This run uses the IHP SG13G2 PDK with a modified .lib file. The gates' delay, capacitance and power values were changed, so the results differ from those of the original IHP SG13G2. The other PDK files (.lef, .gds, wire RC) are unchanged.

--- config.mk ---
export PLATFORM = ihp-sg13g2
export DESIGN_NAME = bcd_seg_display_driver
export DESIGN_NICKNAME = d
export VERILOG_FILES = /design/src/rtl/bcd_seg_display_driver.sv
export SDC_FILE = /design/constraint.sdc
export NUM_CORES = 1
export LEC_CHECK = 0
export ABC_AREA = 1
export ABC_CLOCK_PERIOD_IN_PS = 1990
export BUFFER_PORTS_ARGS = -buffer_cell sg13g2_buf_2
export CAP_MARGIN = 30
export CORE_MARGIN = 20
export CORE_UTILIZATION = 50
export DETAILED_ROUTE_END_ITERATION = 7
export LIB_FILES = /design/modified/sg13g2_stdcell_typ_1p20V_25C.lib
export PLACE_DENSITY_LB_ADDON = 0.3
export RECOVER_POWER = 50
export SLEW_MARGIN = 20
export SYNTH_ARGS = -nofsm -noshare
export SYNTH_HDL_FRONTEND = slang
export SYNTH_SLANG_ARGS = --single-unit
--- constraint.sdc ---
create_clock -name clk -period 1.99 [get_ports clk]
set_input_delay 0.199 -clock clk [delete_from_list [all_inputs] [get_ports clk]]
set_output_delay 0.199 -clock clk [all_outputs]
set_load 0.03 [all_outputs]
--- src/rtl/bcd_seg_display_driver.sv ---
`default_nettype none
// ============================================================================
// Module   : bcd_seg_display_driver
// Brief    : Periodically requests a binary-to-BCD conversion, captures the
//            4-digit packed BCD result on the converter's ready pulse, and
//            drives a 4-digit time-multiplexed common-anode 7-seg display.
// Options  : BCD_DISP_BLANK_LZ_EN - when defined, leading zeros are blanked
//            (digit 0 is never blanked; nibbles > 9 count as nonzero).
// Revision : 1.0 - initial release
// ============================================================================
module bcd_seg_display_driver #(
  parameter int REFRESH_DIV = 100000,   // dwell per digit, >= 2
  parameter int SAMPLE_DIV  = 10000000, // idle cycles between requests, >= 1
  parameter int TIMEOUT     = 255       // max wait cycles for bcd_rdy
) (
  input  logic        clk,
  input  logic        rst,
  input  logic [15:0] bcd_in,
  input  logic        bcd_rdy,
  output logic        conv_en,
  output logic [3:0]  an,
  output logic [6:0]  seg,
  output logic        dp,
  output logic        timeout_err
);

  localparam int REF_W = $clog2(REFRESH_DIV);
  localparam int SMP_W = $clog2(SAMPLE_DIV + 1);
  localparam int WT_W  = $clog2(TIMEOUT + 1);

  localparam logic [REF_W-1:0] C_REF_LAST  = REF_W'(REFRESH_DIV - 1);
  localparam logic [SMP_W-1:0] C_SMP_LAST  = SMP_W'(SAMPLE_DIV - 1);
  localparam logic [WT_W-1:0]  C_WAIT_LAST = WT_W'(TIMEOUT - 1);
  localparam logic [6:0]       C_SEG_BLANK = 7'h7F;

  typedef enum logic [1:0] {
    ST_REQ  = 2'd0,
    ST_WAIT = 2'd1,
    ST_IDLE = 2'd2
  } state_t;

  state_t            state_q, state_d;
  logic [15:0]       disp_q, disp_d;
  logic              terr_q, terr_d;
  logic              conv_en_q, conv_en_d;
  logic [WT_W-1:0]   wait_cnt_q, wait_cnt_d;
  logic [SMP_W-1:0]  smp_cnt_q, smp_cnt_d;
  logic [REF_W-1:0]  ref_cnt_q, ref_cnt_d;
  logic [1:0]        idx_q, idx_d;
  logic [3:0]        an_q, an_d;
  logic [6:0]        seg_q, seg_d;
  logic              dp_q, dp_d;
  logic [3:0]        nib;
  logic              blank;

  // Active-low gfedcba pattern for one BCD nibble; invalid codes show a dash.
  function automatic logic [6:0] seg_decode(input logic [3:0] n);
    logic [6:0] s;
    case (n)
      4'd0:    s = 7'b1000000;
      4'd1:    s = 7'b1111001;
      4'd2:    s = 7'b0100100;
      4'd3:    s = 7'b0110000;
      4'd4:    s = 7'b0011001;
      4'd5:    s = 7'b0010010;
      4'd6:    s = 7'b0000010;
      4'd7:    s = 7'b1111000;
      4'd8:    s = 7'b0000000;
      4'd9:    s = 7'b0010000;
      default: s = 7'b0111111;
    endcase
    return s;
  endfunction

  // Request FSM: pulse conv_en, wait for ready (bounded), then idle until next sample.
  always_comb begin
    state_d    = state_q;
    disp_d     = disp_q;
    terr_d     = terr_q;
    conv_en_d  = 1'b0;
    wait_cnt_d = wait_cnt_q;
    smp_cnt_d  = smp_cnt_q;
    case (state_q)
      ST_REQ: begin
        conv_en_d  = 1'b1;
        wait_cnt_d = '0;
        state_d    = ST_WAIT;
      end
      ST_WAIT: begin
        wait_cnt_d = wait_cnt_q + 1'b1;
        // A ready pulse on the terminal count still counts as an answer.
        if (bcd_rdy) begin
          disp_d    = bcd_in;
          terr_d    = 1'b0;
          smp_cnt_d = '0;
          state_d   = ST_IDLE;
        end else if (wait_cnt_q == C_WAIT_LAST) begin
          terr_d    = 1'b1;
          smp_cnt_d = '0;
          state_d   = ST_IDLE;
        end
      end
      ST_IDLE: begin
        if (smp_cnt_q == C_SMP_LAST) begin
          smp_cnt_d = '0;
          state_d   = ST_REQ;
        end else begin
          smp_cnt_d = smp_cnt_q + 1'b1;
        end
      end
      default: state_d = ST_REQ;
    endcase
  end

  // Digit scan and registered anode/segment/dp generation.
  always_comb begin
    ref_cnt_d = ref_cnt_q + 1'b1;
    idx_d     = idx_q;
    if (ref_cnt_q == C_REF_LAST) begin
      ref_cnt_d = '0;
      idx_d     = idx_q + 2'd1;
    end
    nib = disp_q[{idx_q, 2'b00} +: 4];
`ifdef BCD_DISP_BLANK_LZ_EN
    case (idx_q)
      2'd3:    blank = (disp_q[15:12] == 4'h0);
      2'd2:    blank = (disp_q[15:8]  == 8'h00);
      2'd1:    blank = (disp_q[15:4]  == 12'h000);
      default: blank = 1'b0;
    endcase
`else
    blank = 1'b0;
`endif
    an_d  = ~(4'b0001 << idx_q);
    seg_d = blank ? C_SEG_BLANK : seg_decode(nib);
    dp_d  = ~((idx_q == 2'd0) & terr_q);
  end

  // State and datapath registers with asynchronous reset.
  always_ff @(posedge clk or posedge rst) begin
    if (rst) begin
      state_q    <= ST_REQ;
      disp_q     <= 16'h0000;
      terr_q     <= 1'b0;
      conv_en_q  <= 1'b0;
      wait_cnt_q <= '0;
      smp_cnt_q  <= '0;
      ref_cnt_q  <= '0;
      idx_q      <= 2'd0;
      an_q       <= 4'b1111;
      seg_q      <= C_SEG_BLANK;
      dp_q       <= 1'b1;
    end else begin
      state_q    <= state_d;
      disp_q     <= disp_d;
      terr_q     <= terr_d;
      conv_en_q  <= conv_en_d;
      wait_cnt_q <= wait_cnt_d;
      smp_cnt_q  <= smp_cnt_d;
      ref_cnt_q  <= ref_cnt_d;
      idx_q      <= idx_d;
      an_q       <= an_d;
      seg_q      <= seg_d;
      dp_q       <= dp_d;
    end
  end

  assign conv_en     = conv_en_q;
  assign an          = an_q;
  assign seg         = seg_q;
  assign dp          = dp_q;
  assign timeout_err = terr_q;

endmodule
`default_nettype wire

--- ihp-sg13g2_excerpts/config.mk ---
# Excerpt of ihp-sg13g2/config.mk
# The design's config.mk overrides what is set with ?=.
export DONT_USE_CELLS += \
sg13g2_lgcp_1 \
sg13g2_sighold \
sg13g2_slgcp_1 \
sg13g2_dfrbp_2
export MIN_ROUTING_LAYER    ?= Metal2
export MAX_ROUTING_LAYER    ?= Metal5
--- ihp-sg13g2_excerpts/tech.lef ---
# Excerpt of ihp-sg13g2/lef/sg13g2_tech.lef
LAYER Metal1
  TYPE ROUTING ;
  DIRECTION HORIZONTAL ;
  PITCH 0.42 ;
  WIDTH 0.16 ;
END Metal1
LAYER Metal2
  TYPE ROUTING ;
  DIRECTION VERTICAL ;
  PITCH 0.48 ;
  WIDTH 0.20 ;
END Metal2
LAYER Metal3
  TYPE ROUTING ;
  DIRECTION HORIZONTAL ;
  PITCH 0.42 ;
  WIDTH 0.20 ;
END Metal3
LAYER Metal4
  TYPE ROUTING ;
  DIRECTION VERTICAL ;
  PITCH 0.48 ;
  WIDTH 0.20 ;
END Metal4
LAYER Metal5
  TYPE ROUTING ;
  DIRECTION HORIZONTAL ;
  PITCH 0.42 ;
  WIDTH 0.20 ;
END Metal5
# Excerpt of ihp-sg13g2/lef/sg13g2_stdcell.lef
SITE CoreSite
  CLASS CORE ;
  SIZE 0.48 BY 3.78 ;
END CoreSite
--- ihp-sg13g2_excerpts/setRC.tcl ---
# Excerpt of ihp-sg13g2/setRC.tcl
# kohm/um and pF/um, for estimates until the routed wires are extracted.
set_layer_rc -layer Metal2 -resistance 2.53519E-03 -capacitance 1.69121E-04
set_layer_rc -layer Metal3 -resistance 1.54329E-03 -capacitance 1.82832E-04
set_layer_rc -layer Metal4 -resistance 6.31424E-04 -capacitance 1.66454E-04
set_layer_rc -layer Metal5 -resistance 6.84051E-04 -capacitance 8.57431E-05
set_wire_rc -signal -resistance 2.07259E-03 -capacitance 1.73072E-04
set_wire_rc -clock -resistance 2.48603E-03 -capacitance 1.44812E-04
--- ihp-sg13g2_excerpts/modified/cells.lib ---
/* Modified .lib (not the original IHP SG13G2 values) */
/* Excerpt of the modified library that the flow read. It holds, for a selection of cell families,
   the type with the most total area after synthesis of the first run. Some cells of the worst setup
   path after layout of the first run are included. Delay tables are given for some arcs of that
   path, cut to the rows and columns near its slews and loads. Of an arc's conditions, only those
   that set its delay on the path are kept. Further tables are examples, with their first few index
   points only. Everything else is left out. */
/* /design/modified/sg13g2_stdcell_typ_1p20V_25C.lib (modified) */
library (sg13g2_stdcell_typ_1p20V_25C) {
  delay_model : table_lookup;
  capacitive_load_unit (1,pf);
  leakage_power_unit : "1pW";
  time_unit : "1ns";
  voltage_unit : "1V";
  nom_voltage : 1.2;
  power_lut_template (POWER_7x7ds1) {
    variable_1 : input_transition_time;
    variable_2 : total_output_net_capacitance;
  }
  lu_table_template (TIMING_DELAY_7x7ds1) {
    variable_1 : input_net_transition;
    variable_2 : total_output_net_capacitance;
  }
  power_lut_template (passive_POWER_7x1ds1) {
    variable_1 : input_transition_time;
  }
  cell (sg13g2_a21oi_1) {
    area : 9.072;
    cell_leakage_power : 75.5548;
    pin (Y) {
      direction : "output";
      function : "!((A1*A2)+B1)";
    }
    pin (A1) {
      direction : "input";
      capacitance : 0.00244128;
      rise_capacitance : 0.0024186;
      fall_capacitance : 0.00246396;
    }
    pin (A2) {
      direction : "input";
      capacitance : 0.00247009;
      rise_capacitance : 0.00250761;
      fall_capacitance : 0.00243256;
    }
    pin (B1) {
      direction : "input";
      capacitance : 0.00233141;
      rise_capacitance : 0.00238853;
      fall_capacitance : 0.00227431;
    }
  }
  cell (sg13g2_a22oi_1) {
    area : 10.8486;
    pin (Y) {
      direction : "output";
      function : "!((A1*A2)+(B1*B2))";
      timing () {
        related_pin : "A1";
        timing_sense : negative_unate;
        timing_type : combinational;
        when : "(A2 * B1)";
        cell_fall (TIMING_DELAY_7x7ds1) {
          index_1 ("0.0966, 0.174");
          index_2 ("0.001, 0.0234");
          values ( \
            "0.0524995, 0.125379", \
            "0.066562, 0.151192" \
          );
        }
      }
    }
    pin (A1) {
      direction : "input";
      capacitance : 0.00251392;
      rise_capacitance : 0.00249526;
      fall_capacitance : 0.00253259;
    }
    pin (A2) {
      direction : "input";
      capacitance : 0.00250751;
      rise_capacitance : 0.00254912;
      fall_capacitance : 0.00246591;
    }
    pin (B1) {
      direction : "input";
      capacitance : 0.00246067;
      rise_capacitance : 0.00257179;
      fall_capacitance : 0.00234957;
    }
    pin (B2) {
      direction : "input";
      capacitance : 0.00244247;
      rise_capacitance : 0.00249382;
      fall_capacitance : 0.00239112;
    }
  }
  cell (sg13g2_and3_1) {
    area : 12.7008;
    cell_leakage_power : 89.4638;
    pin (X) {
      direction : "output";
      function : "(A*B*C)";
      timing () {
        related_pin : "A";
        timing_sense : positive_unate;
        timing_type : combinational;
        cell_rise (TIMING_DELAY_7x7ds1) {
          index_1 ("0.0186, 0.0966, 0.174");
          index_2 ("0.001, 0.0234");
          values ( \
            "0.0512432, 0.0943396", \
            "0.069369, 0.112756", \
            "0.0825639, 0.126826" \
          );
        }
      }
    }
    pin (A) {
      direction : "input";
      capacitance : 0.00266251;
      rise_capacitance : 0.00265503;
      fall_capacitance : 0.00266997;
    }
    pin (B) {
      direction : "input";
      capacitance : 0.00264013;
      rise_capacitance : 0.00268436;
      fall_capacitance : 0.0025959;
    }
    pin (C) {
      direction : "input";
      capacitance : 0.0026486;
      rise_capacitance : 0.00270544;
      fall_capacitance : 0.00259177;
    }
  }
  cell (sg13g2_buf_1) {
    area : 7.2576;
    pin (X) {
      direction : "output";
      function : "A";
      timing () {
        related_pin : "A";
        timing_sense : positive_unate;
        timing_type : combinational;
        cell_rise (TIMING_DELAY_7x7ds1) {
          index_1 ("0.0186, 0.0966, 0.174");
          index_2 ("0.001, 0.0234, 0.039, 0.0648");
          values ( \
            "0.0357846, 0.0830268, 0.114402, 0.16619", \
            "0.0597415, 0.107444, 0.13887, 0.190577", \
            "0.0747274, 0.122961, 0.154327, 0.206121" \
          );
        }
      }
    }
    pin (A) {
      direction : "input";
      capacitance : 0.0026029;
      rise_capacitance : 0.00263664;
      fall_capacitance : 0.00256916;
    }
  }
  cell (sg13g2_buf_4) {
    area : 14.5152;
    cell_leakage_power : 205.786;
    pin (X) {
      direction : "output";
      function : "A";
    }
    pin (A) {
      direction : "input";
      capacitance : 0.00425747;
      rise_capacitance : 0.00443808;
      fall_capacitance : 0.00407688;
    }
  }
  cell (sg13g2_dfrbpq_1) {
    area : 48.9888;
    cell_leakage_power : 290.994;
    pin (Q) {
      direction : "output";
      function : "IQ";
      timing () {
        related_pin : "CLK";
        timing_sense : non_unate;
        timing_type : rising_edge;
        cell_rise (TIMING_DELAY_7x7ds1) {
          index_1 ("0.0186, 0.0966");
          index_2 ("0.001, 0.0234, 0.039");
          values ( \
            "0.140681, 0.1994, 0.238385", \
            "0.174495, 0.233732, 0.272821" \
          );
        }
      }
    }
    pin (CLK) {
      direction : "input";
      capacitance : 0.00254811;
      rise_capacitance : 0.0027318;
      fall_capacitance : 0.00233379;
      internal_power () {
        rise_power (passive_POWER_7x1ds1) {
          index_1 ("0.0186, 0.0966");
          values ( \
            "0.00706995, 0.00682272" \
          );
        }
      }
    }
    pin (D) {
      direction : "input";
      capacitance : 0.00130605;
      rise_capacitance : 0.00129677;
      fall_capacitance : 0.00131534;
    }
    pin (RESET_B) {
      direction : "input";
      capacitance : 0.00467973;
      rise_capacitance : 0.00468886;
      fall_capacitance : 0.00467211;
    }
    ff (IQ,IQN) {
      clear : "RESET_B'";
      clocked_on : "CLK";
      next_state : "D";
    }
  }
  cell (sg13g2_inv_1) {
    area : 5.4432;
    cell_leakage_power : 35.2818;
    pin (Y) {
      direction : "output";
      function : "!(A)";
      timing () {
        related_pin : "A";
        timing_sense : negative_unate;
        timing_type : combinational;
        cell_fall (TIMING_DELAY_7x7ds1) {
          index_1 ("0.0186, 0.0966, 0.174, 0.3294");
          index_2 ("0.001, 0.0234");
          values ( \
            "0.0212757, 0.0771986", \
            "0.0424621, 0.1261", \
            "0.0539353, 0.162528", \
            "0.0684459, 0.217039" \
          );
        }
      }
      internal_power () {
        related_pin : "A";
        rise_power (POWER_7x7ds1) {
          index_1 ("0.0186, 0.0966, 0.174");
          index_2 ("0.001, 0.0234, 0.039");
          values ( \
            "0.00103249, 0.00132772, 0.00132366", \
            "0.00103219, 0.00116338, 0.00121551", \
            "0.00115695, 0.0011255, 0.00115699" \
          );
        }
      }
    }
    pin (A) {
      direction : "input";
      capacitance : 0.00318287;
      rise_capacitance : 0.00324031;
      fall_capacitance : 0.00312544;
    }
  }
  cell (sg13g2_mux2_1) {
    area : 18.144;
    cell_leakage_power : 128.096;
    pin (X) {
      direction : "output";
      function : "(!S*A0)+(S*A1)";
      timing () {
        related_pin : "A0";
        timing_sense : positive_unate;
        timing_type : combinational;
        cell_rise (TIMING_DELAY_7x7ds1) {
          index_1 ("0.0186, 0.0966");
          index_2 ("0.001, 0.0234");
          values ( \
            "0.0653205, 0.123709", \
            "0.0946831, 0.153347" \
          );
        }
      }
    }
    pin (A0) {
      direction : "input";
      capacitance : 0.00272494;
      rise_capacitance : 0.00276655;
      fall_capacitance : 0.00268332;
    }
    pin (A1) {
      direction : "input";
      capacitance : 0.00282692;
      rise_capacitance : 0.00286836;
      fall_capacitance : 0.00278547;
    }
    pin (S) {
      direction : "input";
      capacitance : 0.0049493;
      rise_capacitance : 0.00499466;
      fall_capacitance : 0.00490395;
    }
  }
  cell (sg13g2_nand2_1) {
    area : 7.2576;
    cell_leakage_power : 86.1203;
    pin (Y) {
      direction : "output";
      function : "!(A*B)";
      timing () {
        related_pin : "A";
        timing_sense : negative_unate;
        timing_type : combinational;
        cell_rise (TIMING_DELAY_7x7ds1) {
          index_1 ("0.0186, 0.0966");
          index_2 ("0.001, 0.0234");
          values ( \
            "0.0134036, 0.0512476", \
            "0.0257863, 0.0764127" \
          );
        }
      }
      internal_power () {
        related_pin : "B";
        rise_power (POWER_7x7ds1) {
          index_1 ("0.0186, 0.0966");
          index_2 ("0.001, 0.0234");
          values ( \
            "0.00157288, 0.00169185", \
            "0.00144987, 0.00158208" \
          );
        }
      }
    }
    pin (A) {
      direction : "input";
      capacitance : 0.00253962;
      rise_capacitance : 0.00257632;
      fall_capacitance : 0.00250291;
    }
    pin (B) {
      direction : "input";
      capacitance : 0.00262075;
      rise_capacitance : 0.00272451;
      fall_capacitance : 0.00251698;
    }
  }
  cell (sg13g2_nor2_1) {
    area : 7.2576;
    cell_leakage_power : 60.5342;
    pin (Y) {
      direction : "output";
      function : "!(A+B)";
    }
    pin (A) {
      direction : "input";
      capacitance : 0.00258458;
      rise_capacitance : 0.00256035;
      fall_capacitance : 0.0026088;
    }
    pin (B) {
      direction : "input";
      capacitance : 0.0024812;
      rise_capacitance : 0.00254385;
      fall_capacitance : 0.00241854;
    }
  }
  cell (sg13g2_nor3_1) {
    area : 9.072;
    pin (Y) {
      direction : "output";
      function : "!(A+B+C)";
      timing () {
        related_pin : "C";
        timing_sense : negative_unate;
        timing_type : combinational;
        cell_rise (TIMING_DELAY_7x7ds1) {
          index_1 ("0.0186, 0.0966, 0.174");
          index_2 ("0.001, 0.0234");
          values ( \
            "0.0417772, 0.194486", \
            "0.0607453, 0.216843", \
            "0.0732623, 0.239892" \
          );
        }
      }
    }
    pin (A) {
      direction : "input";
      capacitance : 0.00255933;
      rise_capacitance : 0.00252461;
      fall_capacitance : 0.00259405;
    }
    pin (B) {
      direction : "input";
      capacitance : 0.00256892;
      rise_capacitance : 0.00256075;
      fall_capacitance : 0.0025771;
    }
    pin (C) {
      direction : "input";
      capacitance : 0.00246395;
      rise_capacitance : 0.00252975;
      fall_capacitance : 0.00239814;
    }
  }
  cell (sg13g2_o21ai_1) {
    area : 9.072;
    cell_leakage_power : 100.046;
    pin (Y) {
      direction : "output";
      function : "!((A1+A2)*B1)";
      timing () {
        related_pin : "A1";
        timing_sense : negative_unate;
        timing_type : combinational;
        cell_rise (TIMING_DELAY_7x7ds1) {
          index_1 ("0.0186, 0.0966");
          index_2 ("0.001, 0.0234");
          values ( \
            "0.0421101, 0.140885", \
            "0.0600694, 0.1613" \
          );
        }
      }
    }
    pin (A1) {
      direction : "input";
      capacitance : 0.00293325;
      rise_capacitance : 0.00301384;
      fall_capacitance : 0.00285266;
    }
    pin (A2) {
      direction : "input";
      capacitance : 0.00290632;
      rise_capacitance : 0.00306896;
      fall_capacitance : 0.00274368;
    }
    pin (B1) {
      direction : "input";
      capacitance : 0.00279238;
      rise_capacitance : 0.00287067;
      fall_capacitance : 0.00271409;
    }
  }
  cell (sg13g2_xnor2_1) {
    area : 14.5152;
    cell_leakage_power : 198.662;
    pin (Y) {
      direction : "output";
      function : "!(A^B)";
      timing () {
        related_pin : "A";
        timing_sense : non_unate;
        timing_type : combinational;
        cell_rise (TIMING_DELAY_7x7ds1) {
          index_1 ("0.0186, 0.0966, 0.174");
          index_2 ("0.001, 0.0234, 0.039");
          values ( \
            "0.0310058, 0.106257, 0.157518", \
            "0.0467045, 0.124592, 0.176061", \
            "0.0564569, 0.140429, 0.192343" \
          );
        }
      }
    }
    pin (A) {
      direction : "input";
      capacitance : 0.00528448;
      rise_capacitance : 0.00531568;
      fall_capacitance : 0.00525328;
    }
    pin (B) {
      direction : "input";
      capacitance : 0.00478301;
      rise_capacitance : 0.00480303;
      fall_capacitance : 0.00476299;
    }
  }
}
# results with the modified .lib
After elaboration in Yosys (flattened, before gate mapping)
Memory sizes are Yosys's and may differ from the RTL's. A register that Yosys moved wholly into a read port is not among the register bits.
Index checks and enable logic that the tools add are counted.
{ "classes": {"add_sub_neg": 4, "eq_ne": 7, "n_shift": 2, "reduce_logical": 9, "muxes": 13, "bitwise": 3} }
{ "ops": {"columns": ["op", "count"], "rows": [
  ["$mux W24", 3],
  ["$pmux W24 S2", 1],
  ["$add A24 B1 Y24 const B", 1],
  ["$eq A24 B24 Y1 const B", 1],
  ["$add A17 B1 Y17 const B", 1],
  ["$eq A17 B17 Y1 const B", 1],
  ["$mux W17", 1],
  ["$pmux W8 S2", 1],
  ["$shiftx A16 B5 Y4", 1],
  ["$add A8 B1 Y8 const B", 1],
  ["$eq A8 B8 Y1 const B", 1],
  ["$reduce_and A2 Y1", 4],
  ["$mux W2", 3],
  ["$pmux W2 S3", 1],
  ["$reduce_bool A2 Y1", 3],
  ["$logic_not A2 Y1", 2],
  ["$not A4 Y4", 1],
  ["$shl A1 B2 Y4 const A", 1],
  ["$mux W1", 3],
  ["$ne A3 B3 Y1 const B", 1],
  ["$add A2 B1 Y2 const B", 1],
  ["$eq A2 B1 Y1 const B", 1],
  ["$eq A2 B2 Y1 const B", 1],
  ["$ne A2 B2 Y1 const B", 1],
  ["other kinds (2)", 2]
]} }
{ "totals": {"mem_bits_ro": 112, "regBits": 76, "n_memories": 1, "input_bits": 19} }
{ "mem_list": {"columns": ["memory", "depth", "word_bits", "rd", "rd_ports_with_merged_regs", "write_ports", "line", "text"], "rows": [
  ["(name not given)", 16, 7, 1, 1, 0, "59", "case (n)"]
]} }

Longest topological paths before layout
Gate-level depths: netlist of the first run.
{ "depth": {"ltp_word": 4, "depth_mapped": 12, "depth_no_buf": 12} }

Worst setup path after synthesis of the first run
No wires, ideal clock.
{ "synth_timing": {"path_kind": "register to register", "from": "register ref_cnt_q[0]", "to": "register ref_cnt_q[16]", "n_path_buf": 0, "t_required_ps": 1886, "period_less_slack_ps": 962, "setup_slack_ps": 1028, "arrival_ps": 858, "stages_incl_launch_ff": 13, "cell_sequence": "dfrbpq_1 nand3_1 nor2b_2 nand3_1 nor2b_2 and4_1 and2_1 and2_1 nand3_1 nor2b_2 nand2_2 xor2_1 nor2_2"} }
{ "synth_via": {"elab_chain_len": 2} }
{ "synth_lines": {"columns": ["item", "line", "text"], "rows": [
  ["start, declared", "48", "logic [REF_W-1:0] ref_cnt_q, ref_cnt_d;"],
  ["start signal, assigned", "160", "ref_cnt_q <= ref_cnt_d;"],
  ["$add A17 B1 Y17 or $eq A17 B17 Y1 (tied branches)", "117, 119", null],
  ["$mux W17 (*)", "119", "if (ref_cnt_q == C_REF_LAST) begin"],
  ["net ref_cnt_d[16]", "48", null]
]} }
Mark *: on every way through the listed nets, which the timed path passes. The rest lies on a longest branch.
A chain may end at the register's enable or synchronous reset.

Final worst setup path of the first run
{ "layout_timing": {"from": "register wait_cnt_q[3]", "to": "register smp_cnt_q[12]"} }
{ "layout_via": {"elab_chain_len": 3} }
{ "layout_lines": {"columns": ["item", "line", "text"], "rows": [
  ["start, declared", "46", "logic [WT_W-1:0] wait_cnt_q, wait_cnt_d;"],
  ["start signal, assigned", "158", "wait_cnt_q <= wait_cnt_d;"],
  ["$eq A8 B8 Y1", "97", "end else if (wait_cnt_q == C_WAIT_LAST) begin"],
  ["$ne A3 B3 Y1 (no line)", null, null],
  ["$reduce_and A2 Y1 (no line)", null, null],
  ["end signal, assigned", "159", "smp_cnt_q <= smp_cnt_d;"],
  ["end, declared", "47", "logic [SMP_W-1:0] smp_cnt_q, smp_cnt_d;"]
]} }
No other way between the ends.

Use of the excerpt's cells after synthesis of the first run
{ "synth_cells_by_type": {"columns": ["lib_cell", "count", "total_area_um2"], "rows": [
  ["dfrbpq_1", 83, 4066.1],
  ["inv_1", 82, 446.3],
  ["nand2_1", 45, 326.6],
  ["mux2_1", 15, 272.2],
  ["nor2_1", 37, 268.5],
  ["a21oi_1", 26, 235.9],
  ["nor3_1", 20, 181.4],
  ["o21ai_1", 19, 172.4],
  ["xnor2_1", 9, 130.6],
  ["a22oi_1", 9, 97.6],
  ["and3_1", 3, 38.1],
  ["buf_4", 2, 29.0],
  ["buf_1", 2, 14.5],
  ["other types (16)", 59, 635.0],
  ["all cells", 411, 6914.3]
]} }

Cell delays on the worst setup path of the routed design of the first run
Loads are pin plus wire capacitance. Wire resistance can move a delay away from a plain table lookup.
{ "layout_path_start": {"path_kind": "register to register", "launch_clk_at_ns": 0.2407} }
{ "layout_arcs": {"columns": ["lib_cell", "arc", "edge_in_out", "input_wire_delay_ns", "input_slew_ns", "fanout", "load_pF", "arc_delay_ns"], "rows": [
  ["dfrbpq_1", "CLK -> Q", "rise -> rise", 0.0000, 0.0224, 3, 0.0103, 0.1666],
  ["inv_1", "A -> Y", "rise -> fall", 0.0000, 0.0460, 2, 0.0067, 0.0455],
  ["nor3_1", "B -> Y", "fall -> rise", 0.0000, 0.0332, 2, 0.0090, 0.1119],
  ["inv_1", "A -> Y", "rise -> fall", 0.0001, 0.1105, 2, 0.0086, 0.0745],
  ["nor3_1", "C -> Y", "fall -> rise", 0.0000, 0.0519, 2, 0.0081, 0.0989],
  ["a21oi_1", "A1 -> Y", "rise -> fall", 0.0001, 0.1048, 2, 0.0064, 0.0668],
  ["nor2_1", "B -> Y", "fall -> rise", 0.0001, 0.0469, 4, 0.0159, 0.1024],
  ["nor2_2", "B -> Y", "rise -> fall", 0.0002, 0.1118, 7, 0.0282, 0.0753],
  ["inv_2", "A -> Y", "fall -> rise", 0.0004, 0.0704, 7, 0.0280, 0.0831],
  ["buf_1", "A -> X", "rise -> rise", 0.0004, 0.0762, 7, 0.0296, 0.1134],
  ["buf_1", "A -> X", "rise -> rise", 0.0005, 0.0913, 8, 0.0361, 0.1311],
  ["a22oi_1", "A1 -> Y", "rise -> fall", 0.0002, 0.1098, 1, 0.0021, 0.0584]
]} }
{ "layout_path_end": {"arrival_ns": 1.3705, "t_required_ns": 2.1233, "setup_slack_ns": 0.7528} }

# results with the modified .lib
==> flow_metrics.tcl, run 1 <==
set metrics [dict create \
    status "finished, violations left" \
    violations "max-fanout violations" \
    num_rows 30 \
    synth_nets 430 \
    synth.avg_cell_area_sq_um 16.8 \
    drt-total-wl_um 10500 \
    via_per_inst 5.90 \
    wl_metal3_um 4600 \
    hold_start "bcd_in[7]" \
    vias 2866 \
    track_usage 0.0609 \
    fin_crit_sh 0.622 \
    yosys_register_bits 83 \
    setup_viol 0 \
    routed.top_layer "Metal4" \
    synth_ff_type "dfrbpq_1" \
    tightest_slew_ns 0.216 \
    slew_violations 0 \
    min_path_type "input pin to flip-flop" \
    p_leak_nw 271 \
    cts_tree "built" \
    hold_viol_final 0 \
    cts_resized 0 \
    antenna_found_initial 0 \
    ir_worst_vdd_uv 6260 \
    fp.dieW_um 158 \
    clock_sink_count 83 \
    synth_cells 411 \
    fillers 697 \
    yosys.area_share.simple 0.192 \
    fp.dieH_um 158 \
    fin_nets 494 \
    drt_iter0_markers 121 \
    critPathKind "flip-flop to flip-flop" \
    crit_start "wait_cnt_q[3]" \
    seq_area_frac_synth 0.588 \
    cts.clk_slew.worst_paths_ns 0.02 \
    synth-compound-area-share 0.0847 \
    synth_cell_types 29 \
    wl_metal4_um 245 \
    max-slew-margin-rel 0.914 \
    ff_latch_area_sq_um 4070 \
    r2r-start "wait_cnt_q[3]" \
    grt_max_degree 17 \
    cp_max_fo 8 \
    dr.pass1.iters 4 \
    start_kind "flip-flop" \
    drv_fanout 1 \
    cap_violations 0 \
    synth_mux_area_frac 0.0394 \
    finalWeightedCongestion 0.455 \
    fmax_mhz 808 \
    setup_tns_ns 0 \
    whs_ns 0.0905 \
    ys_warn_count 1 \
    mostFrequentLayoutCells "dfrbpq_1, inv_1, nand2_1" \
    rsz0062_at_grt "false" \
    final_common_cell "dfrbpq_1" \
    clock_path_buffers 2 \
    numCtsBuffers 17 \
    p_seq_frac 0.585 \
    comb_power_share 0.075 \
    p_total_w 0.00271 \
    drc 0 \
    start_util 0.521 \
    end_kind "flip-flop" \
    taps 0 \
    p_sw_w 0.000613 \
    p_clk_frac 0.340 \
    synth_xor_area_frac 0.0231 \
    sw_frac_of_total 0.226 \
    cts_hold_buf 0 \
    wire_per_inst_um 21.6 \
    grt_pass1_wl_um 17200 \
    io_buffer_count 32 \
    multiInputGateArea_sq_um 2340 \
    gr-total-overflow 0 \
    dieArea_sq_um 24800 \
    drive_gt1_frac 0.111 \
    hpwl_um 8030 \
    boundaryPins 33 \
    grt_pass1_vias 2838 \
    clk_latency_ns 0.24 \
    synth_comb_area_leader "simple AND/OR/NAND/NOR gates" \
    cts-root-buf "buf_4" \
    synthToLayoutAreaGrowth_pct 12.1 \
    ctsHtreeMaxLevel 4 \
    cts_setup_buffers 0 \
    antenna_cells 0 \
    internal_power_w 0.00210 \
    fp.coreArea_sq_um 13300 \
    wl_metal2_um 5670 \
    finalClockSkew_ns 0.00318 \
    syn_area_sq_um 6910 \
    fin_crit_ns 1.24 \
    power_density_nw_per_um2 350 \
    required_ns 2.12 \
    final_antenna_net_count 0 \
    worst_ep_arrival_time_ns 1.37 \
]
final timing paths:
| kind | end | slack [ns] | cells past startpoint |
|---|---|---|---|
| setup / recovery | smp_cnt_q[12] | 0.75 | 11 |
| hold / removal | disp_q[7] | 0.09 | 3 |
| setup reg to reg | smp_cnt_q[12] | 0.75 | 11 |
| hold reg to reg | ref_cnt_q[3] | 0.22 | 1 |
| max in group asynchronous | seg[5] | 1.27 | 5 |
| min in group asynchronous | ref_cnt_q[11] | 0.31 | 2 |
power groups by stage:
stage	combinational (W)	sequential (W)	clock [W]
after floorplan	0.000150	0.00158	0
after global placement	0.000197	0.00159	0
after detailed placement	0.000203	0.00160	0
after CTS	0.000204	0.00159	0.000942
after global routing	0.000238	0.00160	0.00101
final	0.000205	0.00159	0.000920
stage by stage:
step	util	cells	cell area, sq um	setup slack, ns
floorplan	-	411	6910	0.212
global placement	0.548	456	7280	0.811
detailed placement	0.548	456	7280	0.757
CTS	0.585	486	7770	0.748
global route	0.584	486	7750	0.609
finish	0.584	486	7750	0.753
synth_stat cells, types with 4 or more instances:
library cell	count	area [sq um]
a22oi_1	9	97.6
mux2_1	15	272
nor2b_2	7	88.9
a21o_1	4	50.8
nand3_1	17	154
o21ai_1	19	172
xnor2_1	9	131
nor2_1	37	269
dfrbpq_1	83	4070
nor4_1	4	43.5
inv_1	82	446
nand2_1	45	327
nand4_1	7	76.2
nor3_1	20	181
a21oi_1	26	236
final cells by class:
type | instances | share of cell area
Timing Repair Buffer | 50 | 0.0527
Multi-Input combinational cell | 240 | 0.302
Sequential cell | 83 | 0.524
Inverter | 83 | 0.0585
Clock buffer | 30 | 0.0627
sequential cells by signal, indices dropped and copies added, names as in the netlist:
signal	cells
an	4
conv_en	1
disp_q	16
dp	1
idx_q	2
ref_cnt_q	17
seg	7
smp_cnt_q	24
state_q	2
timeout_err	1
wait_cnt_q	8
metal layers:
layer	track usage	vias to the layer above
Metal1	-	1536
Metal4	0	0
Metal2	0.156	1268
Metal3	0.0947	62
Metal5	0	-
critical path, cell delays in order, from the launching register on:
cell and delay [ns]:
dfrbpq_1 0.17, inv_1 0.05, nor3_1 0.11, inv_1 0.07, nor3_1 0.10, a21oi_1 0.07
nor2_1 0.10, nor2_2 0.08, inv_2 0.08, buf_1 0.11, buf_1 0.13, a22oi_1 0.06
kinds of logic (layout without fill, tap and decap cells):
kind of cell / count (synthesis) / count (layout)
AO/OA/AOI/OAI: 60 / 60
XOR/XNOR: 11 / 11
buffers and inverters: 88 / 163
flip-flops: 83 / 83
multiplexers: 15 / 15
AND/OR/NAND/NOR: 154 / 154
No activity file was read; power rests on OpenSTA's default activity.
==> run 2, diff against run 1 <==
Settings changed: ABC_AREA 1 to 0, ABC_CLOCK_PERIOD_IN_PS 1990 to 1090.
Clock period 1.99 ns to 1.09 ns, I/O delays scaled along.
# results with the modified .lib
==> flow_metrics.tcl, run 2 <==
set metrics [dict create \
    status "finished, violations left" \
    violations "max-fanout violations" \
    final_common_cell "dfrbpq_1" \
    synthToLayoutAreaGrowth_pct 14.9 \
    clock_sink_count 83 \
    ys_top_cells_by_count "dfrbpq_1, nand3_1, inv_1, mux2_1, nor2_1" \
    hpwl_um 8350 \
    track_usage 0.0618 \
    cts.clk_slew.worst_paths_ns 0.02 \
    antenna_found_initial 0 \
    power_density_nw_per_um2 790 \
    synth_nets 416 \
    netlist.area_leader.share 0.552 \
    taps 0 \
    final_antenna_net_count 0 \
    synth_cells 397 \
    cts_resized 0 \
    setup_viol 0 \
    via_per_inst 6.24 \
    syn_area_sq_um 7370 \
    rsz0062_at_grt "false" \
    netlist_top_cells_area "dfrbpq_1, mux2_1, nand3_1" \
    dp_slack_ns 0.128 \
    tightest_slew_ns 0.260 \
    wl_metal2_um 6360 \
    largest_registers "smp_cnt_q x24, ref_cnt_q x17, disp_q x16" \
    boundaryPins 33 \
    setup_tns_ns 0 \
    p_leak_nw 282 \
    numCtsBuffers 17 \
    fmax_mhz 1020 \
    largest_register_ffs 24 \
    cts_tree "built" \
    fin_nets 500 \
    cap_violations 0 \
    wire_per_inst_um 23.3 \
    drt_iter0_markers 141 \
    place_inst 452 \
    cts_setup_buffers 0 \
    ctsHtreeMaxLevel 4 \
    fp.dieH_um 161 \
    required_ns 1.23 \
    finalWeightedCongestion 0.496 \
    num_rows 31 \
    ys_warn_count 1 \
    setup_slack_ns 0.110 \
    clk_latency_ns 0.25 \
    io_buffer_count 32 \
    max-slew-margin-rel 0.896 \
    min_path_type "input pin to flip-flop" \
    drv_fanout 1 \
    start_util 0.520 \
    critPathKind "flip-flop to flip-flop" \
    dr.pass1.iters 4 \
    regMostFlops "smp_cnt_q" \
    fp.dieW_um 161 \
    finalClockSkew_ns 0.00579 \
    synth_most_common_cell "dfrbpq_1" \
    wl_metal4_um 167 \
    cp_max_fo 7 \
    hold_viol_final 0 \
    gr-total-overflow 0 \
    worst_ep_arrival_time_ns 1.12 \
    fin_crit_sh 0.899 \
    fp.coreArea_sq_um 14200 \
    synth.largest_area_cell "dfrbpq_1" \
    whs_ns 0.0219 \
    grt_pass1_vias 3174 \
    fin_crit_ns 0.980 \
    drt-total-wl_um 11400 \
    fin_cells 492 \
    wl_metal3_um 4910 \
    synth_cell_types 30 \
    drive_gt1_frac 0.118 \
    seq_area_frac_synth 0.552 \
    drc 0 \
    synth_ff_type "dfrbpq_1" \
    mostFrequentLayoutCells "dfrbpq_1, buf_1, nand3_1" \
    dieArea_sq_um 26100 \
    antenna_cells 0 \
    start_kind "flip-flop" \
    slew_violations 0 \
    grt_max_degree 17 \
    ir_worst_vdd_uv 9560 \
    end_kind "flip-flop" \
    vias 3070 \
    clock_path_buffers 2 \
    yosys_register_bits 83 \
    cts-root-buf "buf_4" \
    grt_pass1_wl_um 18800 \
    synth.avg_cell_area_sq_um 18.6 \
]
-- run 2: cell count changes after synthesis, moves of 11 or more --
| cell | before | now |
|---|---|---|
| inv_1 | 82 | 37 |
| mux2_1 | 15 | 26 |
| nand2_1 | 45 | 18 |
| nand3_1 | 17 | 42 |
| nor3_1 | 20 | 9 |
| nor2_1 | 37 | 24 |
| a21oi_1 | 26 | 12 |
-- run 2: worst paths after layout --
path                                      end  slack (ns)  cells after the start         start
worst max-delay path            smp_cnt_q[18]        0.11                      5  smp_cnt_q[1]
worst min-delay path               disp_q[12]        0.02                      2    bcd_in[12]
worst max register to register  smp_cnt_q[18]        0.11                      5  smp_cnt_q[1]
worst min register to register   ref_cnt_q[3]        0.23                      1  ref_cnt_q[3]
max in group asynchronous       smp_cnt_q[11]        0.55                      4           rst
min in group asynchronous       smp_cnt_q[15]        0.18                      2           rst
-- run 2: cell families (layout without fill, tap and decap cells) --
kind of cell	Yosys count	in the layout	synth area share
xor+xnor	22	22	0.0433
compound gates	48	48	0.0669
flops	83	83	0.552
mux	31	31	0.0874
simple gates	158	158	0.203
buf+inv	55	150	0.0480
-- run 2: stage by stage --
stage,power (W),cell area (sq um),util
3_3_place_gp,0.00491,7830,0.552
2_1_floorplan,0.00449,7370,-
3_5_place_dp,0.00498,7830,0.552
4_1_cts,0.00673,8330,0.588
6_report,0.00669,8470,0.598
5_1_grt,0.00709,8470,0.598
-- run 2: routing by layer --
layer / global-route usage / share of wire
Metal2: 0.158 / 0.56
Metal3: 0.0961 / 0.43
Metal4: 0 / 0.015
Metal5: 0 / 0
-- run 2: repair_timing --
action | 4_1_cts | 5_1_grt
hold buffers | 1 | 9
setup endpoints to repair | 0 | 0
endpoints found under the hold margin | 1 | 9
-- run 2: final cells by class --
class / count / area (sq um)
fillers: 713 / 5700
flip-flops and latches: 83 / 4070
multi-input cells: 259 / 2950
repair buffers: 83 / 766
clock buffers: 30 / 486
inverters: 37 / 201
-- run 2: worst max-delay path, cell delays in order (launching register included) --
cell and delay, ns:
dfrbpq_1 0.19, nand4_1 0.18, nor4_2 0.26, nand4_1 0.11
or3_1 0.12, nand3_1 0.02
-- run 2: where the power goes --
part / switching, W / total, W / internal (W)
Sequential: 0.000277 / 0.00350 / 0.00323
Combinational: 0.000925 / 0.00149 / 0.000570
Clock: 0.000793 / 0.00169 / 0.000900
Total: 0.00199 / 0.00669 / 0.00470
==> run 3, diff against run 2 <==
Settings changed: CORE_UTILIZATION 50 to 45.
# results with the modified .lib
==> flow_metrics.tcl, run 3 (synthesis results as in run 2) <==
set metrics [dict create \
    cts_tree "built" \
    critPathKind "flip-flop to flip-flop" \
    dieArea_sq_um 28200 \
    status "finished, violations left" \
    finalClockSkew_ns 0.00523 \
    multiInputGateArea_sq_um 2950 \
    drt_iter0_markers 174 \
    clock_sink_count 83 \
    mostFrequentLayoutCells "dfrbpq_1, buf_1, nand3_1" \
    min_path_type "input pin to flip-flop" \
    hold_viol_final 0 \
    fin_crit_ns 0.947 \
    num_rows 33 \
    fin_crit_sh 0.869 \
    gr-total-overflow 0 \
    routed.top_layer "Metal4" \
    ir_worst_vdd_uv 7540 \
    setup_tns_ns 0 \
    wire_per_inst_um 23.4 \
    drc 0 \
    ff_latch_area_sq_um 4070 \
    clock_path_buffers 2 \
    start_kind "flip-flop" \
    required_ns 1.23 \
    internal_power_w 0.00469 \
    fp.dieH_um 168 \
    boundaryPins 33 \
    track_usage 0.0579 \
    fillers 885 \
    max-slew-margin-rel 0.914 \
    violations "max-fanout violations" \
    synthToLayoutAreaGrowth_pct 14.0 \
    largest_register_ffs 24 \
    hold_path_end "disp_q[10]" \
    finalWeightedCongestion 0.490 \
    cts-root-buf "buf_4" \
    start_util 0.463 \
    setup_viol 0 \
    taps 0 \
    cap_violations 0 \
    p_clk_frac 0.255 \
    r2r-start "smp_cnt_q[0]" \
    reg2reg_to "smp_cnt_q[14]" \
    crit_slowest_cell "nor4_2" \
    drt-total-wl_um 11500 \
    place_inst 456 \
    tightest_slew_ns 0.214 \
    p_sw_w 0.00198 \
    power_density_nw_per_um2 793 \
    sw_frac_of_total 0.297 \
    hold_depth 2 \
    antenna_cells 0 \
    crit_chain "nand4_1, buf_1, nor4_2, nand3_1, mux2_1, a21o_1" \
    antenna_found_initial 0 \
    rr_worst_depth 6 \
    cts_setup_buffers 0 \
    comb_power_share 0.221 \
    wl_metal4_um 238 \
    drive_gt1_frac 0.120 \
    cts.clk_slew.worst_paths_ns 0.02 \
    wl_metal3_um 4910 \
    io_buffer_count 32 \
    ctsHtreeMaxLevel 4 \
    largest_registers "smp_cnt_q x24, ref_cnt_q x17, disp_q x16" \
    drv_fanout 1 \
    hold_start "bcd_in[10]" \
    fp.dieW_um 168 \
    grt_pass1_vias 3148 \
    fp.coreArea_sq_um 15900 \
    p_seq_frac 0.523 \
    regToRegSetupSlack_ns 0.14 \
    worst-path-buf-inv 1 \
    regMostFlops "smp_cnt_q" \
    p_leak_nw 357 \
    cp_max_fo 8 \
    dr.pass1.iters 4 \
    numCtsBuffers 17 \
    final_common_cell "dfrbpq_1" \
    vias 3067 \
    max_stage_delay_ns 0.22 \
    final_antenna_net_count 0 \
    fmax_mhz 1060 \
    critPathTopFamily "simple AND/OR/NAND/NOR gates" \
    via_per_inst 6.26 \
    grt_max_degree 17 \
    clk_latency_ns 0.24 \
    fin_cells 490 \
    rsz0062_at_grt "false" \
    grt_pass1_wl_um 19200 \
    slew_violations 0 \
    hpwl_um 8580 \
    fin_nets 498 \
    end_kind "flip-flop" \
    wl_metal2_um 6340 \
    worst_ep_arrival_time_ns 1.09 \
]
==> run 3: cell count changes in the layout (fill, tap and decap cells not counted) <==
cell,delta
buf_1,+3
dlygate4sd3_1,-6
buf_2,+1
==> run 3: how the worst max path moves through the flow <==
stage                     to  slack (ns)    startpoint  cells after the start
5_1_grt        smp_cnt_q[22]        0.08  smp_cnt_q[0]                      6
6_report       smp_cnt_q[14]        0.14  smp_cnt_q[0]                      6
3_3_place_gp   smp_cnt_q[18]        0.20  smp_cnt_q[0]                      6
3_5_place_dp   smp_cnt_q[18]        0.17  smp_cnt_q[0]                      6
2_1_floorplan          an[0]        0.09           rst                      1
4_1_cts        smp_cnt_q[18]        0.16  smp_cnt_q[0]                      6
==> run 3: final cells by class <==
type                            instances  area share
Clock buffer                           30      0.0579
Multi-Input combinational cell        259       0.351
Timing Repair Buffer                   81      0.0831
Sequential cell                        83       0.484
Inverter                               37      0.0240
==> run 3: repair_timing <==
item	in CTS	in global routing
hold buffers	1	3
gates resized for setup	0	0
hold endpoints to repair	1	3
endpoints found under the setup margin	0	0
==> run 3: per-stage QoR <==
| stage | instance area [sq um] | hold WS, ns | power, W | setup slack, ns | util |
|---|---|---|---|---|---|
| after global routing | 8400 | 0.000970 | 0.00707 | 0.0836 | 0.528 |
| final | 8400 | 0.0216 | 0.00667 | 0.143 | 0.528 |
| after detailed placement | 7860 | 0.218 | 0.00500 | 0.168 | 0.493 |
| after floorplan | 7370 | 0.170 | 0.00449 | 0.0943 | - |
| after CTS | 8360 | 0.00692 | 0.00674 | 0.156 | 0.525 |
| after global placement | 7860 | 0.217 | 0.00492 | 0.200 | 0.493 |
==> run 3: power groups by stage <==
stage	Clock, W	Sequential (W)	Combinational (W)
final	0.00170	0.00349	0.00148
after global routing	0.00186	0.00356	0.00166
after CTS	0.00175	0.00350	0.00149
after detailed placement	0	0.00352	0.00148
after global placement	0	0.00350	0.00142
after floorplan	0	0.00344	0.00104
==> run 3: layer usage <==
metal / vias up / GRT usage
Metal5: - / 0
Metal4: 0 / 0
Metal3: 54 / 0.0877
Metal2: 1378 / 0.151
Metal1: 1635 / -
